$ cat src/rtl/hazard_fwd_unit_if.sv
// rtl/hazard_fwd_unit_if.sv - ID-stage decode bus feeding the hazard/forwarding unit
interface hazard_fwd_unit_if #(
  parameter int REG_ADDR_W = 3
);
  logic                  id_valid;
  logic [REG_ADDR_W-1:0] id_rs1;
  logic [REG_ADDR_W-1:0] id_rs2;
  logic                  id_rs1_used;
  logic                  id_rs2_used;
  logic [REG_ADDR_W-1:0] id_rd;
  logic                  id_reg_write;
  logic                  id_mem_read;

  // Decode stage drives the bus
  modport master (
    output id_valid, id_rs1, id_rs2, id_rs1_used, id_rs2_used,
           id_rd, id_reg_write, id_mem_read
  );

  // Hazard unit observes the bus
  modport slave (
    input  id_valid, id_rs1, id_rs2, id_rs1_used, id_rs2_used,
           id_rd, id_reg_write, id_mem_read
  );
endinterface

$ cat src/rtl/hazard_fwd_unit.sv
// rtl/hazard_fwd_unit.sv - load-use hazard detection and EX operand forwarding control
module hazard_fwd_unit #(
  parameter int REG_ADDR_W = 3,
  parameter int CNT_W      = 16
) (
  input  logic                 clk,
  input  logic                 rst,
  hazard_fwd_unit_if.slave     id,
  input  logic                 flush,
  input  logic                 hold,
  output logic [1:0]           forward_a,
  output logic [1:0]           forward_b,
  output logic                 stall,
  output logic                 ex_bubble,
  output logic [CNT_W-1:0]     stall_count
);

  localparam logic [1:0] FWD_RF = 2'b00;
  localparam logic [1:0] FWD_WB = 2'b01;
  localparam logic [1:0] FWD_EX = 2'b10;

  // The WB-stage producer is covered by the write-through register file,
  // so only the EX and MEM occupants influence any output. MEM never needs
  // its load flag because a load in MEM forwards like any other producer.
  logic                  ex_valid_q, ex_valid_d;
  logic [REG_ADDR_W-1:0] ex_rd_q, ex_rd_d;
  logic                  ex_reg_write_q, ex_reg_write_d;
  logic                  ex_is_load_q, ex_is_load_d;
  logic                  mem_valid_q, mem_valid_d;
  logic [REG_ADDR_W-1:0] mem_rd_q, mem_rd_d;
  logic                  mem_reg_write_q, mem_reg_write_d;
  logic [1:0]            fwd_a_q, fwd_a_d;
  logic [1:0]            fwd_b_q, fwd_b_d;
  logic [CNT_W-1:0]      stall_cnt_q, stall_cnt_d;

  logic ex_hit_a, ex_hit_b, mem_hit_a, mem_hit_b;
  logic load_use, id_advance;

  function automatic logic produces(input logic v, input logic rw,
                                    input logic [REG_ADDR_W-1:0] rd,
                                    input logic [REG_ADDR_W-1:0] r);
    return v && rw && (rd == r) && (r != '0);
  endfunction

  // Youngest producer wins: EX result first, then MEM write-back data
  function automatic logic [1:0] fwd_sel(input logic used, input logic ex_hit,
                                         input logic ex_load, input logic mem_hit);
    if (!used)                return FWD_RF;
    if (ex_hit && !ex_load)   return FWD_EX;
    if (mem_hit)              return FWD_WB;
    return FWD_RF;
  endfunction

  // Hazard detection, forward selection and next-state for all trackers
  always_comb begin
    ex_hit_a  = produces(ex_valid_q, ex_reg_write_q, ex_rd_q, id.id_rs1);
    ex_hit_b  = produces(ex_valid_q, ex_reg_write_q, ex_rd_q, id.id_rs2);
    mem_hit_a = produces(mem_valid_q, mem_reg_write_q, mem_rd_q, id.id_rs1);
    mem_hit_b = produces(mem_valid_q, mem_reg_write_q, mem_rd_q, id.id_rs2);

    load_use   = ex_is_load_q && ((id.id_rs1_used && ex_hit_a) ||
                                  (id.id_rs2_used && ex_hit_b));
    stall      = !hold && id.id_valid && !flush && load_use;
    ex_bubble  = !hold && (stall || flush);
    id_advance = id.id_valid && !stall && !flush;

    ex_valid_d      = ex_valid_q;
    ex_rd_d         = ex_rd_q;
    ex_reg_write_d  = ex_reg_write_q;
    ex_is_load_d    = ex_is_load_q;
    mem_valid_d     = mem_valid_q;
    mem_rd_d        = mem_rd_q;
    mem_reg_write_d = mem_reg_write_q;
    fwd_a_d         = fwd_a_q;
    fwd_b_d         = fwd_b_q;
    stall_cnt_d     = stall_cnt_q;

    if (!hold) begin
      mem_valid_d     = ex_valid_q;
      mem_rd_d        = ex_rd_q;
      mem_reg_write_d = ex_reg_write_q;
      // A bubble still carries the ID fields, but its valid bit of 0 masks them
      ex_valid_d      = id_advance;
      ex_rd_d         = id.id_rd;
      ex_reg_write_d  = id.id_reg_write;
      ex_is_load_d    = id.id_mem_read;
      fwd_a_d = id_advance ? fwd_sel(id.id_rs1_used, ex_hit_a, ex_is_load_q, mem_hit_a) : FWD_RF;
      fwd_b_d = id_advance ? fwd_sel(id.id_rs2_used, ex_hit_b, ex_is_load_q, mem_hit_b) : FWD_RF;
      if (stall && (stall_cnt_q != {CNT_W{1'b1}})) begin
        stall_cnt_d = stall_cnt_q + {{(CNT_W-1){1'b0}}, 1'b1};
      end
    end
  end

  // Pipeline trackers, registered selects and stall counter
  always_ff @(posedge clk or negedge rst) begin
    if (!rst) begin
      ex_valid_q      <= 1'b0;
      ex_rd_q         <= '0;
      ex_reg_write_q  <= 1'b0;
      ex_is_load_q    <= 1'b0;
      mem_valid_q     <= 1'b0;
      mem_rd_q        <= '0;
      mem_reg_write_q <= 1'b0;
      fwd_a_q         <= FWD_RF;
      fwd_b_q         <= FWD_RF;
      stall_cnt_q     <= '0;
    end else begin
      ex_valid_q      <= ex_valid_d;
      ex_rd_q         <= ex_rd_d;
      ex_reg_write_q  <= ex_reg_write_d;
      ex_is_load_q    <= ex_is_load_d;
      mem_valid_q     <= mem_valid_d;
      mem_rd_q        <= mem_rd_d;
      mem_reg_write_q <= mem_reg_write_d;
      fwd_a_q         <= fwd_a_d;
      fwd_b_q         <= fwd_b_d;
      stall_cnt_q     <= stall_cnt_d;
    end
  end

  assign forward_a   = fwd_a_q;
  assign forward_b   = fwd_b_q;
  assign stall_count = stall_cnt_q;

endmodule

$ cat src/flat_wrapper.sv
// flat-port wrapper written by rule: the top's interface ports become plain ports
module hazard_fwd_unit_flat 
#(
  parameter int REG_ADDR_W = 3,
  parameter int CNT_W      = 16
)
  (clk, rst, flush, hold, forward_a, forward_b, stall, ex_bubble, stall_count, id_id_valid, id_id_rs1, id_id_rs2, id_id_rs1_used, id_id_rs2_used, id_id_rd, id_id_reg_write, id_id_mem_read);
  hazard_fwd_unit_if #(.REG_ADDR_W(REG_ADDR_W)) id_i ();
  input  logic clk;
  input  logic rst;
  input  logic flush;
  input  logic hold;
  output logic [1:0] forward_a;
  output logic [1:0] forward_b;
  output logic stall;
  output logic ex_bubble;
  output logic [CNT_W-1:0] stall_count;
  input wire logic [$bits(id_i.id_valid)-1:0] id_id_valid;
  input wire logic [$bits(id_i.id_rs1)-1:0] id_id_rs1;
  input wire logic [$bits(id_i.id_rs2)-1:0] id_id_rs2;
  input wire logic [$bits(id_i.id_rs1_used)-1:0] id_id_rs1_used;
  input wire logic [$bits(id_i.id_rs2_used)-1:0] id_id_rs2_used;
  input wire logic [$bits(id_i.id_rd)-1:0] id_id_rd;
  input wire logic [$bits(id_i.id_reg_write)-1:0] id_id_reg_write;
  input wire logic [$bits(id_i.id_mem_read)-1:0] id_id_mem_read;
  assign id_i.id_valid = id_id_valid;
  assign id_i.id_rs1 = id_id_rs1;
  assign id_i.id_rs2 = id_id_rs2;
  assign id_i.id_rs1_used = id_id_rs1_used;
  assign id_i.id_rs2_used = id_id_rs2_used;
  assign id_i.id_rd = id_id_rd;
  assign id_i.id_reg_write = id_id_reg_write;
  assign id_i.id_mem_read = id_id_mem_read;
  hazard_fwd_unit #(.REG_ADDR_W(REG_ADDR_W), .CNT_W(CNT_W)) u_core (.clk(clk), .rst(rst), .id(id_i), .flush(flush), .hold(hold), .forward_a(forward_a), .forward_b(forward_b), .stall(stall), .ex_bubble(ex_bubble), .stall_count(stall_count));
endmodule
$ cat config.mk
export PLATFORM = asap7
export DESIGN_NAME = hazard_fwd_unit_flat
export DESIGN_NICKNAME = d
export VERILOG_FILES = /design/src/rtl/hazard_fwd_unit_if.sv /design/src/rtl/hazard_fwd_unit.sv /design/src/flat_wrapper.sv
export SDC_FILE = /design/constraint.sdc
export NUM_CORES = 1
export LEC_CHECK = 0
export BUFFER_PORTS_ARGS = -buffer_cell BUFx4_ASAP7_75t_R
export CORE_ASPECT_RATIO = 0.8
export CORE_UTILIZATION = 50
export CORNER = BC
export CTS_CLUSTER_DIAMETER = 20
export DETAILED_ROUTE_END_ITERATION = 8
export GPL_TIMING_DRIVEN = 0
export PLACE_DENSITY = 0.87
export SLEW_MARGIN = 30
export SYNTH_ARGS = -nofsm -noshare
export SYNTH_HDL_FRONTEND = slang
export SYNTH_SLANG_ARGS = --single-unit
$ cat constraint.sdc
# times in ps, capacitances in fF
create_clock -name clk -period 170 [get_ports clk]
set_input_delay 8.5 -clock clk [delete_from_list [all_inputs] [get_ports clk]]
set_output_delay 8.5 -clock clk [all_outputs]
set_load 3 [all_outputs]
; Word level (Yosys, flattened, before mapping)
; Cells that the tools add are included.
[classes]
n_addsub = 1
mux = 32
eq_ne = 5
bitwise = 1
n_reduce_logical = 31
[ops]
columns = operator, count
row1 = 2-bit two-way mux, 14
row2 = 1-bit logical AND, 22
row3 = 1-bit two-way mux, 18
row4 = 16-bit by 1-bit adder with 16-bit output (second input constant), 1
row5 = 16-bit != test (second input constant), 1
row6 = 3-bit equality test, 4
row7 = 3-bit nonzero test, 2
row8 = 1-bit zero test, 4
row9 = 1-bit logical OR, 2
row10 = 2-bit AND reduction, 1
row11 = 1-bit NOT, 1
[word_totals]
output_inout_bits = 22
reg_bits = 31

; Longest topological paths before layout
; Gate-level depths: netlist of the first run.
[logic_depth]
depth_word = 14
ltp_mapped = 7
mapped_depth_nobuf = 5

; Least setup slack after synthesis of the first run
; No wires, ideal clock.
[synth_path]
path_kind = register to register
from = reg u_core.ex_rd_q[0]
to = reg u_core.stall_cnt_q[1] (netlist: u_core.stall_count[1])
synth_period_minus_slack_ps = 197.7
n_path_buf = 1
path_stages_with_launch = 7
path_slack_ps = -27.7
arrival_ps = 182.3
required_time_ps = 154.6
setup_ps = 15.4
cell_sequence = DFFASRHQNx1 > OR2x2 > AND4x1 > AO22x2 > BUFx6f > AND3x2 > XNOR2x1
[synth_via]
elab_chain_len = 9
word_cells_on_any_way = 13
cone_classes = eq/ne: 2 / reduce/logical: 11
[synth_rtl]
columns = element, line
row1 = start: declaration, hazard_fwd_unit.sv:26  ; logic [REG_ADDR_W-1:0] ex_rd_q, ex_rd_d;
row2 = start signal: assignment, hazard_fwd_unit.sv:110  ; ex_rd_q <= ex_rd_d;
row3 = 3-bit equality test, hazard_fwd_unit.sv:42  ; return v && rw && (rd == r) && (r != '0);
row4 = 1-bit logical AND (2 in a row), hazard_fwd_unit.sv:42
row5 = 1-bit logical AND (on tied branches), "hazard_fwd_unit.sv:61, hazard_fwd_unit.sv:62"
row6 = 1-bit logical OR (*), hazard_fwd_unit.sv:61  ; load_use = ex_is_load_q && ((id.id_rs1_used && ex_hit_a) ||
row7 = 1-bit logical AND (*), hazard_fwd_unit.sv:61
row8 = 1-bit logical AND (*), hazard_fwd_unit.sv:63  ; stall = !hold && id.id_valid && !flush && load_use;
row9 = 1-bit logical AND (*), hazard_fwd_unit.sv:89  ; if (stall && (stall_cnt_q != {CNT_W{1'b1}})) begin
row10 = 2-bit AND reduction (no line) (*), -
row11 = end signal: assignment, hazard_fwd_unit.sv:118  ; stall_cnt_q <= stall_cnt_d;
row12 = end: declaration, hazard_fwd_unit.sv:34  ; logic [CNT_W-1:0] stall_cnt_q, stall_cnt_d;
; Mark *: on every way between the ends. The rest lies on a longest branch, timed or not.
; A chain may end at the register's enable or synchronous reset.

; Worst setup path after layout of the first run
[layout_path]
from = reg u_core.ex_rd_q[2]
to = out ex_bubble
[layout_via]
elab_chain_len = 9
word_cells_on_any_way = 13
cone_classes = eq/ne: 2 / reduce/logical: 11
[layout_rtl]
columns = element, line
row1 = 3-bit equality test, hazard_fwd_unit.sv:42
row2 = 1-bit logical AND (2 in a row), hazard_fwd_unit.sv:42
row3 = 1-bit logical AND (on tied branches), "hazard_fwd_unit.sv:61, hazard_fwd_unit.sv:62"
row4 = 1-bit logical OR (*), hazard_fwd_unit.sv:61
row5 = 1-bit logical AND (*), hazard_fwd_unit.sv:61
row6 = 1-bit logical AND (*), hazard_fwd_unit.sv:63
row7 = 1-bit logical OR (*), hazard_fwd_unit.sv:64  ; ex_bubble = !hold && (stall || flush);
row8 = 1-bit logical AND (*), hazard_fwd_unit.sv:64
row9 = end: declaration, flat_wrapper.sv:16  ; output logic ex_bubble;
; Marks and branches as above.

==> results.cfg, run 1 <==
[pwr]
leakage_uw = 0.0245
pwr_density_cell_nw_per_um2 = 14200
peakVddDrop_uv = 5130

[sta]
fin_skew_ps = 3.60
slew_violations = 0
max_freq_ghz = 4.20
worst_pin_slew_ps = 107
fin_crit_ps = 238
timing.final.crit_share_pct = 140
fin_ws_ps = -68.2
slew_headroom_pct = 66.6
setup_viol = 21
rsz0062_at_grt = true
final_hold_viol_count = 0

[worst_setup_path]
crit_start = u_core.ex_rd_q[2]$_DFFE_PN0N_
crit_fanout = 5
r2r_start = u_core.ex_rd_q[2]$_DFFE_PN0N_
cp-start-kind = flip-flop
worstSetupPathType = flip-flop to primary output
cp.arrival_ps = 230
cp.required_ps = 162
end_kind = primary output

[logic_synthesis]
yosys_warnings = 1
yosys.area.top_type = DFFASRHQNx1
yosysTopAreaCellShare_pct = 44.7
synth_cells = 180
synthFlopType = DFFASRHQNx1
synthTopCellsByArea = DFFASRHQNx1 (45%), INVx1 (5.7%), XNOR2x2 (5.5%), XNOR2x1 (4.7%), OA21x2 (3.1%)
synth_seq_area_share_pct = 44.7
synth.distinct_cells = 38
synth-seq-cells = 31
async_flop_share_pct = 100
syn_area_sq_um = 26.3
syn_area_per_cell_sq_um = 0.146

[die]
die_x_microns = 10.1
start_util_pct = 52.7
die_h_microns = 8.49
coreArea_sq_um = 50.0
io_pins = 40
die_area_sq_um = 85.8
fp-row-count = 23

[cells_and_area]
drive_above_1_share_pct = 45.4
final_cell_mix = BUFx4 (36), INVx1 (34), DFFASRHQNx1 (31), TIEHIx1 (31), BUFx2 (26)
layout_commonest_cell = BUFx4
diodes = 0
nFillCells = 209
nets = 308
area_growth_pct = 44.2
fin_area_sq_um = 38.0

[placed_design]
place_congestion = 0.536
place_ws_ps = -48.2
post-dp-hpwl_microns = 392
portBuffers = 38
dpl-instance-area_sq_um = 33.1

[route]
drtAntennaViolNets = 0
routedWlPerCell_microns = 1.76
vias = 2098
viasPerCell = 6.23
routed_wl_microns = 593
drc = 0
first_pass_iters = 3
drt-initial-drc-count = 16

[outcome]
outcome = finished with violations
violations = setup timing

[cts]
root_buffer = BUFx2
clk_pin_slew_ps = 22
clock-sinks = 31
cts_max_level = 2
cts_tree = built
numCtsBuffers = 5
cts_max_path_buffers = 2
clk_latency_ps = 37

[global_routing]
grt_usage_pct = 8.29
grt_pass1_wl_microns = 881
grt_pass1_vias = 1928
grt-ovfl-total = 0
grt_max_degree = 32

[flow_run]
maxCapViolCount = 0

[min_path]
worstHoldStart = id_id_valid
hold_path_class = input pin to flip-flop
==> cells in the mapped netlist (2+ instances only) <==
master / instances
AND2x4: 2
OR3x1: 4
XNOR2x2: 9
AND3x2: 2
OR2x2: 2
INVx1: 34
XOR2x1: 2
OR5x1: 2
OA211x2: 2
OA21x2: 8
NAND2x1: 4
AND4x1: 5
AND5x1: 3
OAI21x1: 2
AND2x2: 8
AO21x1: 9
DFFASRHQNx1: 31
AOI21x1: 4
NOR3x1: 2
AO32x1: 2
AND3x1: 5
AND4x2: 3
OR4x1: 4
NOR2x1: 7
BUFx2: 3
OAI22x1: 3
XNOR2x1: 7
==> layer usage <==
layer,global-route usage (%),wire length (microns)
M5,3.90,29
M6,0,0
M7,0,0
M2,19.0,219
M4,2.27,62
M3,15.7,281
==> per-stage QoR <==
stage	TNS [ps]	util [%]	power [uW]	instances	hold slack, ps
6_report	-1140	76.0	539	337	3.00
5_1_grt	-1208	76.0	553	337	1.42
4_1_cts	-986	73.8	535	332	1.45
3_5_place_dp	-701	66.2	339	294	19.8
3_3_place_gp	-668	66.2	338	294	19.4
2_1_floorplan	-415	-	308	210	-8.40
==> area by class of cell <==
class                      count  area, sq um  share of cell area, %
timing repair buffer          73         7.49                   19.7
tap                           46         1.34                   3.53
sequential                    31         11.8                   31.0
buffer                         5        0.481                   1.27
inverter                      35         1.55                   4.07
multi-input combinational    108         13.2                   34.9
clock buffer                   8        0.744                   1.96
tie                           31         1.36                   3.57
==> report_power, final <==
part | leakage [uW] | total, uW | internal [uW] | switching, uW
sequential | 0.00365 | 233 | 219 | 14.2
clock | 0.000533 | 187 | 93.9 | 93.6
combinational | 0.0203 | 119 | 64.1 | 54.4
total | 0.0245 | 539 | 377 | 162
==> path summary, 6_finish.rpt <==
| check | endpoint | slack [ps] | depth (start not counted) |
|---|---|---|---|
| worst max-delay path | ex_bubble | -68 | 8 |
| worst min-delay path | u_core.ex_valid_q$_DFFE_PN0N_ | 3 | 4 |
| worst max register to register | u_core.forward_b[0]$_DFFE_PN0N_ | -63 | 11 |
| worst min register to register | u_core.forward_a[0]$_DFFE_PN0N_ | 38 | 1 |
| max in group asynchronous | u_core.forward_a[1]$_DFFE_PN0N_ | 131 | 3 |
| min in group asynchronous | u_core.mem_reg_write_q$_DFFE_PN0N_ | 9 | 3 |
==> worst max-delay path, cell delays in order (launching register included) <==
cell and delay, ps:
DFFASRHQNx1 61, BUFx3 20, AOI21x1 8, OA21x2 19, AO22x2 22, BUFx6f 13, AND2x4 15, OA21x2 18
BUFx6f 13
==> logic make-up (layout without fill, tap and decap cells) <==
logic type | Yosys count | count (layout) | synth area share, %
buffers and inverters | 40 | 121 | 7.70
AND/OR/NAND/NOR | 57 | 57 | 22.1
AO/OA/AOI/OAI | 32 | 32 | 13.3
other | 1 | 31 | 0.166
flip-flops | 31 | 31 | 44.7
XOR/XNOR | 19 | 19 | 12.1
==> flip-flops by register name, indices dropped and copies added, names as in the netlist, 2 cells and up <==
name and cells:
u_core.ex_rd_q 3, u_core.stall_count 16, u_core.mem_rd_q 3, u_core.forward_a 2, u_core.forward_b 2
==> timing repair <==
action | in CTS | in global routing
gates resized for setup | 12 | 12
hold endpoints to repair | 40 | 0
setup buffers | 14 | 6
gates cloned | 0 | 1
pin swaps | 10 | 8
setup endpoints to repair | 21 | 21
hold buffers | 16 | 0
(Power assumes the default switching activity.)
==> run 2, diff against run 1 <==
Settings changed: BUFFER_PORTS_ARGS -buffer_cell BUFx4_ASAP7_75t_R to unset, CORE_UTILIZATION 50 to 56, DONT_BUFFER_PORTS set to 1.
==> results.cfg, run 2 (synthesis gave the netlist of run 1 again) <==
[pwr]
leakage_uw = 0.0194
switchingPower_uw = 163
p_int_uw = 375
power_frac_seq_pct = 43.2
power_frac_comb_pct = 21.7
p_sw_share_pct = 30.2
peakVddDrop_uv = 5720
pwr_density_cell_nw_per_um2 = 15600
p_clk_share_pct = 35.1

[sta]
fin_crit_ps = 237
slew_violations = 0
slew_headroom_pct = 73.7
setup_viol = 22
fin_skew_ps = 3.87
rsz0062_at_grt = true
timing.final.crit_share_pct = 139
fin_ws_ps = -66.8
final_hold_viol_count = 0
max_freq_ghz = 4.22
worst_pin_slew_ps = 84.2

[flow_run]
maxCapViolCount = 0

[cells_and_area]
diodes = 0
area_growth_pct = 31.4
layout_commonest_cell = BUFx2
nets = 286
drive_above_1_share_pct = 40.9
largest_register_ff_count = 16
final_cell_mix = BUFx2 (50), INVx1 (34), DFFASRHQNx1 (31), TIEHIx1 (31)
fin_area_sq_um = 34.6

[placed_design]
place_congestion = 0.510
dpl-instance-area_sq_um = 29.1
post-dp-hpwl_microns = 367
place_ws_ps = -38.5
portBuffers = 0

[route]
drtAntennaViolNets = 0
drc = 0
first_pass_iters = 3
routedWlPerCell_microns = 1.94
drt-initial-drc-count = 44
vias = 2052
viasPerCell = 6.56
routed_wl_microns = 606

[worst_setup_path]
worstSetupPathType = flip-flop to primary output
cp.depth = 7
critPathBufInv = 2
crit_path_frequent_cell = OA21x2
r2r_cells = 8
cp_top_family = compound AO/OA/AOI/OAI gates
cp.required_ps = 162
crit_fanout = 5
worstPathCellList = BUFx3, AOI21x1, OA21x2, AO22x2, BUFx6f, AND2x4, OA21x2
cp-start-kind = flip-flop
end_kind = primary output
crit_start = u_core.ex_rd_q[2]$_DFFE_PN0N_
cp_slowest_cell = DFFASRHQNx1
cp.arrival_ps = 228
regToRegEndpoint = u_core.stall_count[1]$_DFFE_PN0P_
r2r_start = u_core.ex_rd_q[2]$_DFFE_PN0N_
max_stage_delay_ps = 62
rrSetupSlack_ps = -60
crit_end = ex_bubble

[die]
fp-row-count = 22
coreArea_sq_um = 45.2
die_h_microns = 8.13
io_pins = 40
die_area_sq_um = 78.6
die_x_microns = 9.66
start_util_pct = 58.2

[global_routing]
grt_usage_pct = 8.89
grt_max_degree = 27
grt_pass1_wl_microns = 864
grt-ovfl-total = 0
grt_pass1_vias = 1771

[cts]
clock-sinks = 31
clk_latency_ps = 38
cts_max_path_buffers = 2
cts_max_level = 2
numCtsBuffers = 5
clk_pin_slew_ps = 23
cts_tree = built
root_buffer = BUFx2

[outcome]
violations = setup timing
outcome = finished with violations

[min_path]
hold_path_class = input pin to flip-flop
## run 2: worst min path at each step
stage                 startpoint                              end  slack [ps]  depth (start not counted)
floorplan                    rst  u_core.ex_is_load_q$_DFFE_PN0N_          -8                          0
global placement             rst    u_core.ex_rd_q[2]$_DFFE_PN0N_          -8                          0
detailed placement           rst   u_core.mem_rd_q[2]$_DFFE_PN0N_          -8                          0
CTS                 id_id_rs2[1]  u_core.forward_b[0]$_DFFE_PN0N_        -0.2                          4
global route         id_id_rd[2]    u_core.ex_rd_q[2]$_DFFE_PN0N_           2                          4
finish               id_id_rd[2]    u_core.ex_rd_q[2]$_DFFE_PN0N_           3                          4
## run 2: through the flow
step                      utilization, %  instances  hold WS, ps  TNS, ps  total power (uW)
after floorplan                        -        210        -8.40     -415               308
after global placement              64.4        254        -7.79     -648               313
after CTS                           73.4        306       -0.224     -805               528
final                               76.4        313         2.86    -1039               538
after detailed placement            64.4        254        -7.81     -663               314
after global routing                76.4        313         2.25    -1104               549
## run 2: power by group through the flow
| stage | logic, uW | clock network, uW | registers, uW |
|---|---|---|---|
| after floorplan | 69.7 | 0 | 238 |
| after global placement | 73.0 | 0 | 240 |
| after detailed placement | 74.3 | 0 | 240 |
| after CTS | 110 | 186 | 232 |
| after global routing | 121 | 195 | 233 |
| final | 117 | 189 | 232 |
## run 2: repair_timing
item                                   CTS  global route
resized for setup                        0            11
hold buffers                            38             2
endpoints found under the hold margin   42             2
gates cloned                             0             1
pin swaps                                8             6
setup endpoints to repair               21            22
setup buffers                            6             4
## run 2: area by class of cell
cell class                 instances  area [sq um]
tie                               31          1.36
sequential                        31          11.8
fill                             177          10.7
multi-input combinational        108          13.2
clock buffer                       8         0.744
timing repair buffer              51          4.23
inverter                          35          1.55
buffer                             5         0.481
tap                               44          1.28
## run 2: metal layers
layer,track usage (%),up-vias,wire (microns)
M1,-,729,-
M7,0,-,0
M3,16.2,209,291
M2,21.2,1079,182
M4,3.34,35,95
M6,0,0,0
M5,3.32,0,36
## run 2: worst reg2reg max path, stage by stage (launching register included)
cell	delay, ps
DFFASRHQNx1	62
XOR2x1	21
AND4x1	28
AO22x2	24
BUFx6f	14
BUFx3	15
BUFx12f	15
AND3x4	22
XNOR2x1	16
==> run 3, diff against run 2 <==
Settings changed: PLACE_DENSITY 0.87 to unset, PLACE_DENSITY_LB_ADDON set to 0.08.
==> results.cfg, run 3 (synthesis gave the netlist of run 1 again) <==
[outcome]
outcome = finished with violations
violations = setup timing

[route]
drt-initial-drc-count = 45
drtAntennaViolNets = 0
first_pass_iters = 2
drc = 0
routedWlPerCell_microns = 1.77
vias = 1961
viasPerCell = 6.27
routed_wl_microns = 553

[pwr]
pwr_density_cell_nw_per_um2 = 14400
leakage_uw = 0.0193
peakVddDrop_uv = 4110

[die]
die_area_sq_um = 78.6
fp-row-count = 22
io_pins = 40
die_x_microns = 9.66
start_util_pct = 58.2
die_h_microns = 8.13
coreArea_sq_um = 45.2

[placed_design]
place_congestion = 0.566
dp_cells = 254
portBuffers = 0
place_ws_ps = -37.5
post-dp-hpwl_microns = 375

[cells_and_area]
layout_commonest_cell = BUFx2
nets = 286
multi_input_area_sq_um = 13.2
diodes = 0
seqCellArea_sq_um = 11.8
largest_register_ff_count = 16
drive_above_1_share_pct = 40.9
instances_no_fill = 313
nFillCells = 229
final_cell_mix = BUFx2 (47), INVx1 (34), DFFASRHQNx1 (31), TIEHIx1 (31)
area_growth_pct = 30.9

[worst_setup_path]
cp.required_ps = 162
crit_end = ex_bubble
critPathBufInv = 2
cp-start-kind = flip-flop
crit_fanout = 5
crit_start = u_core.ex_rd_q[2]$_DFFE_PN0N_
worstPathCellList = BUFx3, AOI21x1, OA21x2, AO22x2, BUFx6f, AND2x4, OA21x2
worstSetupPathType = flip-flop to primary output
regToRegEndpoint = u_core.stall_count[5]$_DFFE_PN0P_
crit_path_frequent_cell = OA21x2
cp_top_family = compound AO/OA/AOI/OAI gates
max_stage_delay_ps = 61
end_kind = primary output
cp_slowest_cell = DFFASRHQNx1
r2r_start = u_core.ex_rd_q[2]$_DFFE_PN0N_
r2r_cells = 9
cp.arrival_ps = 225
cp.depth = 7
rrSetupSlack_ps = -55

[global_routing]
grt_usage_pct = 8.93
grt_max_degree = 26
grt_pass1_vias = 1866
grt_pass1_wl_microns = 864
grt-ovfl-total = 0

[sta]
slew_headroom_pct = 74.7
slew_violations = 0
worst_pin_slew_ps = 81.0
setup_viol = 21
final_hold_viol_count = 0
fin_skew_ps = 4.23
rsz0062_at_grt = true
max_freq_ghz = 4.28
fin_crit_ps = 233
timing.final.crit_share_pct = 137
fin_ws_ps = -63.4

[cts]
root_buffer = BUFx2
cts_max_path_buffers = 2
clock-sinks = 31
cts_max_level = 2
numCtsBuffers = 5
clk_latency_ps = 38
cts_tree = built
clk_pin_slew_ps = 23

[min_path]
hold_path_class = input pin to async pin

[flow_run]
maxCapViolCount = 0
==> run 3: changes by cell type in the layout (fill, tap and decap cells not counted) <==
cell and change:
BUFx12 -1, BUFx3 +2, INVx3 +2, BUFx2 -3
==> run 3: area by class of cell <==
cell class	count	share of cell area, %
Buffer	5	1.40
Clock buffer	6	1.27
Clock inverter	2	0.423
Inverter	35	4.49
Multi-Input combinational cell	108	38.3
Sequential cell	31	34.1
Tap cell	44	3.73
Tie cell	31	3.94
Timing Repair Buffer	51	12.4
==> run 3: worst reg2reg max path, stage by stage (launching register included) <==
cell         delay (ps)
DFFASRHQNx1          61
BUFx3                22
AOI21x1              11
OA21x2               18
AO22x2               21
BUFx6f               14
BUFx3                15
BUFx12f              15
AND3x4               21
XNOR2x1              15
==> run 3: repair_timing <==
action | CTS | global route
hold endpoints to repair | 42 | 0
gates cloned | 0 | 1
setup buffers | 6 | 6
pin swaps | 10 | 7
hold buffers | 38 | 0
endpoints found under the setup margin | 21 | 22
resized for setup | 0 | 11
==> run 3: worst min-delay path by stage <==
stage	startpoint	end	slack [ps]	cells after the start
floorplan	rst	u_core.ex_is_load_q$_DFFE_PN0N_	-8	0
global placement	rst	u_core.ex_reg_write_q$_DFFE_PN0N_	-8	0
detailed placement	rst	u_core.ex_reg_write_q$_DFFE_PN0N_	-8	0
finish	rst	u_core.mem_rd_q[1]$_DFFE_PN0N_	0.6	4
global route	rst	u_core.mem_rd_q[1]$_DFFE_PN0N_	1	4
CTS	rst	u_core.forward_a[1]$_DFFE_PN0N_	0.6	4
==> run 3: power breakdown <==
group / internal [uW] / switching [uW]
logic: 61.9 / 53.0
clock network: 53.2 / 97.8
registers: 219 / 13.1
total: 334 / 164
==> run 3: routing by layer <==
metal | track usage, % | part of all wire [%] | routed length (microns) | vias up
M6 | 0 | 0 | 0 | 0
M4 | 3.99 | 14 | 78 | 20
M5 | 2.77 | 3.6 | 20 | 0
M1 | - | - | - | 732
M3 | 16.7 | 47 | 258 | 153
M2 | 20.6 | 35 | 196 | 1056
M7 | 0 | 0 | 0 | -
==> run 3: stage by stage <==
step | setup TNS [ps] | hold WS, ps | cell area, sq um | total power, uW | util (%)
after floorplan | -415 | -8.40 | 27.8 | 308 | -
after global placement | -629 | -7.76 | 29.1 | 313 | 64.4
after detailed placement | -649 | -7.93 | 29.1 | 314 | 64.4
after CTS | -806 | 0.560 | 33.1 | 492 | 73.1
after global routing | -993 | 0.953 | 34.4 | 510 | 76.1
final | -954 | 0.564 | 34.4 | 498 | 76.1
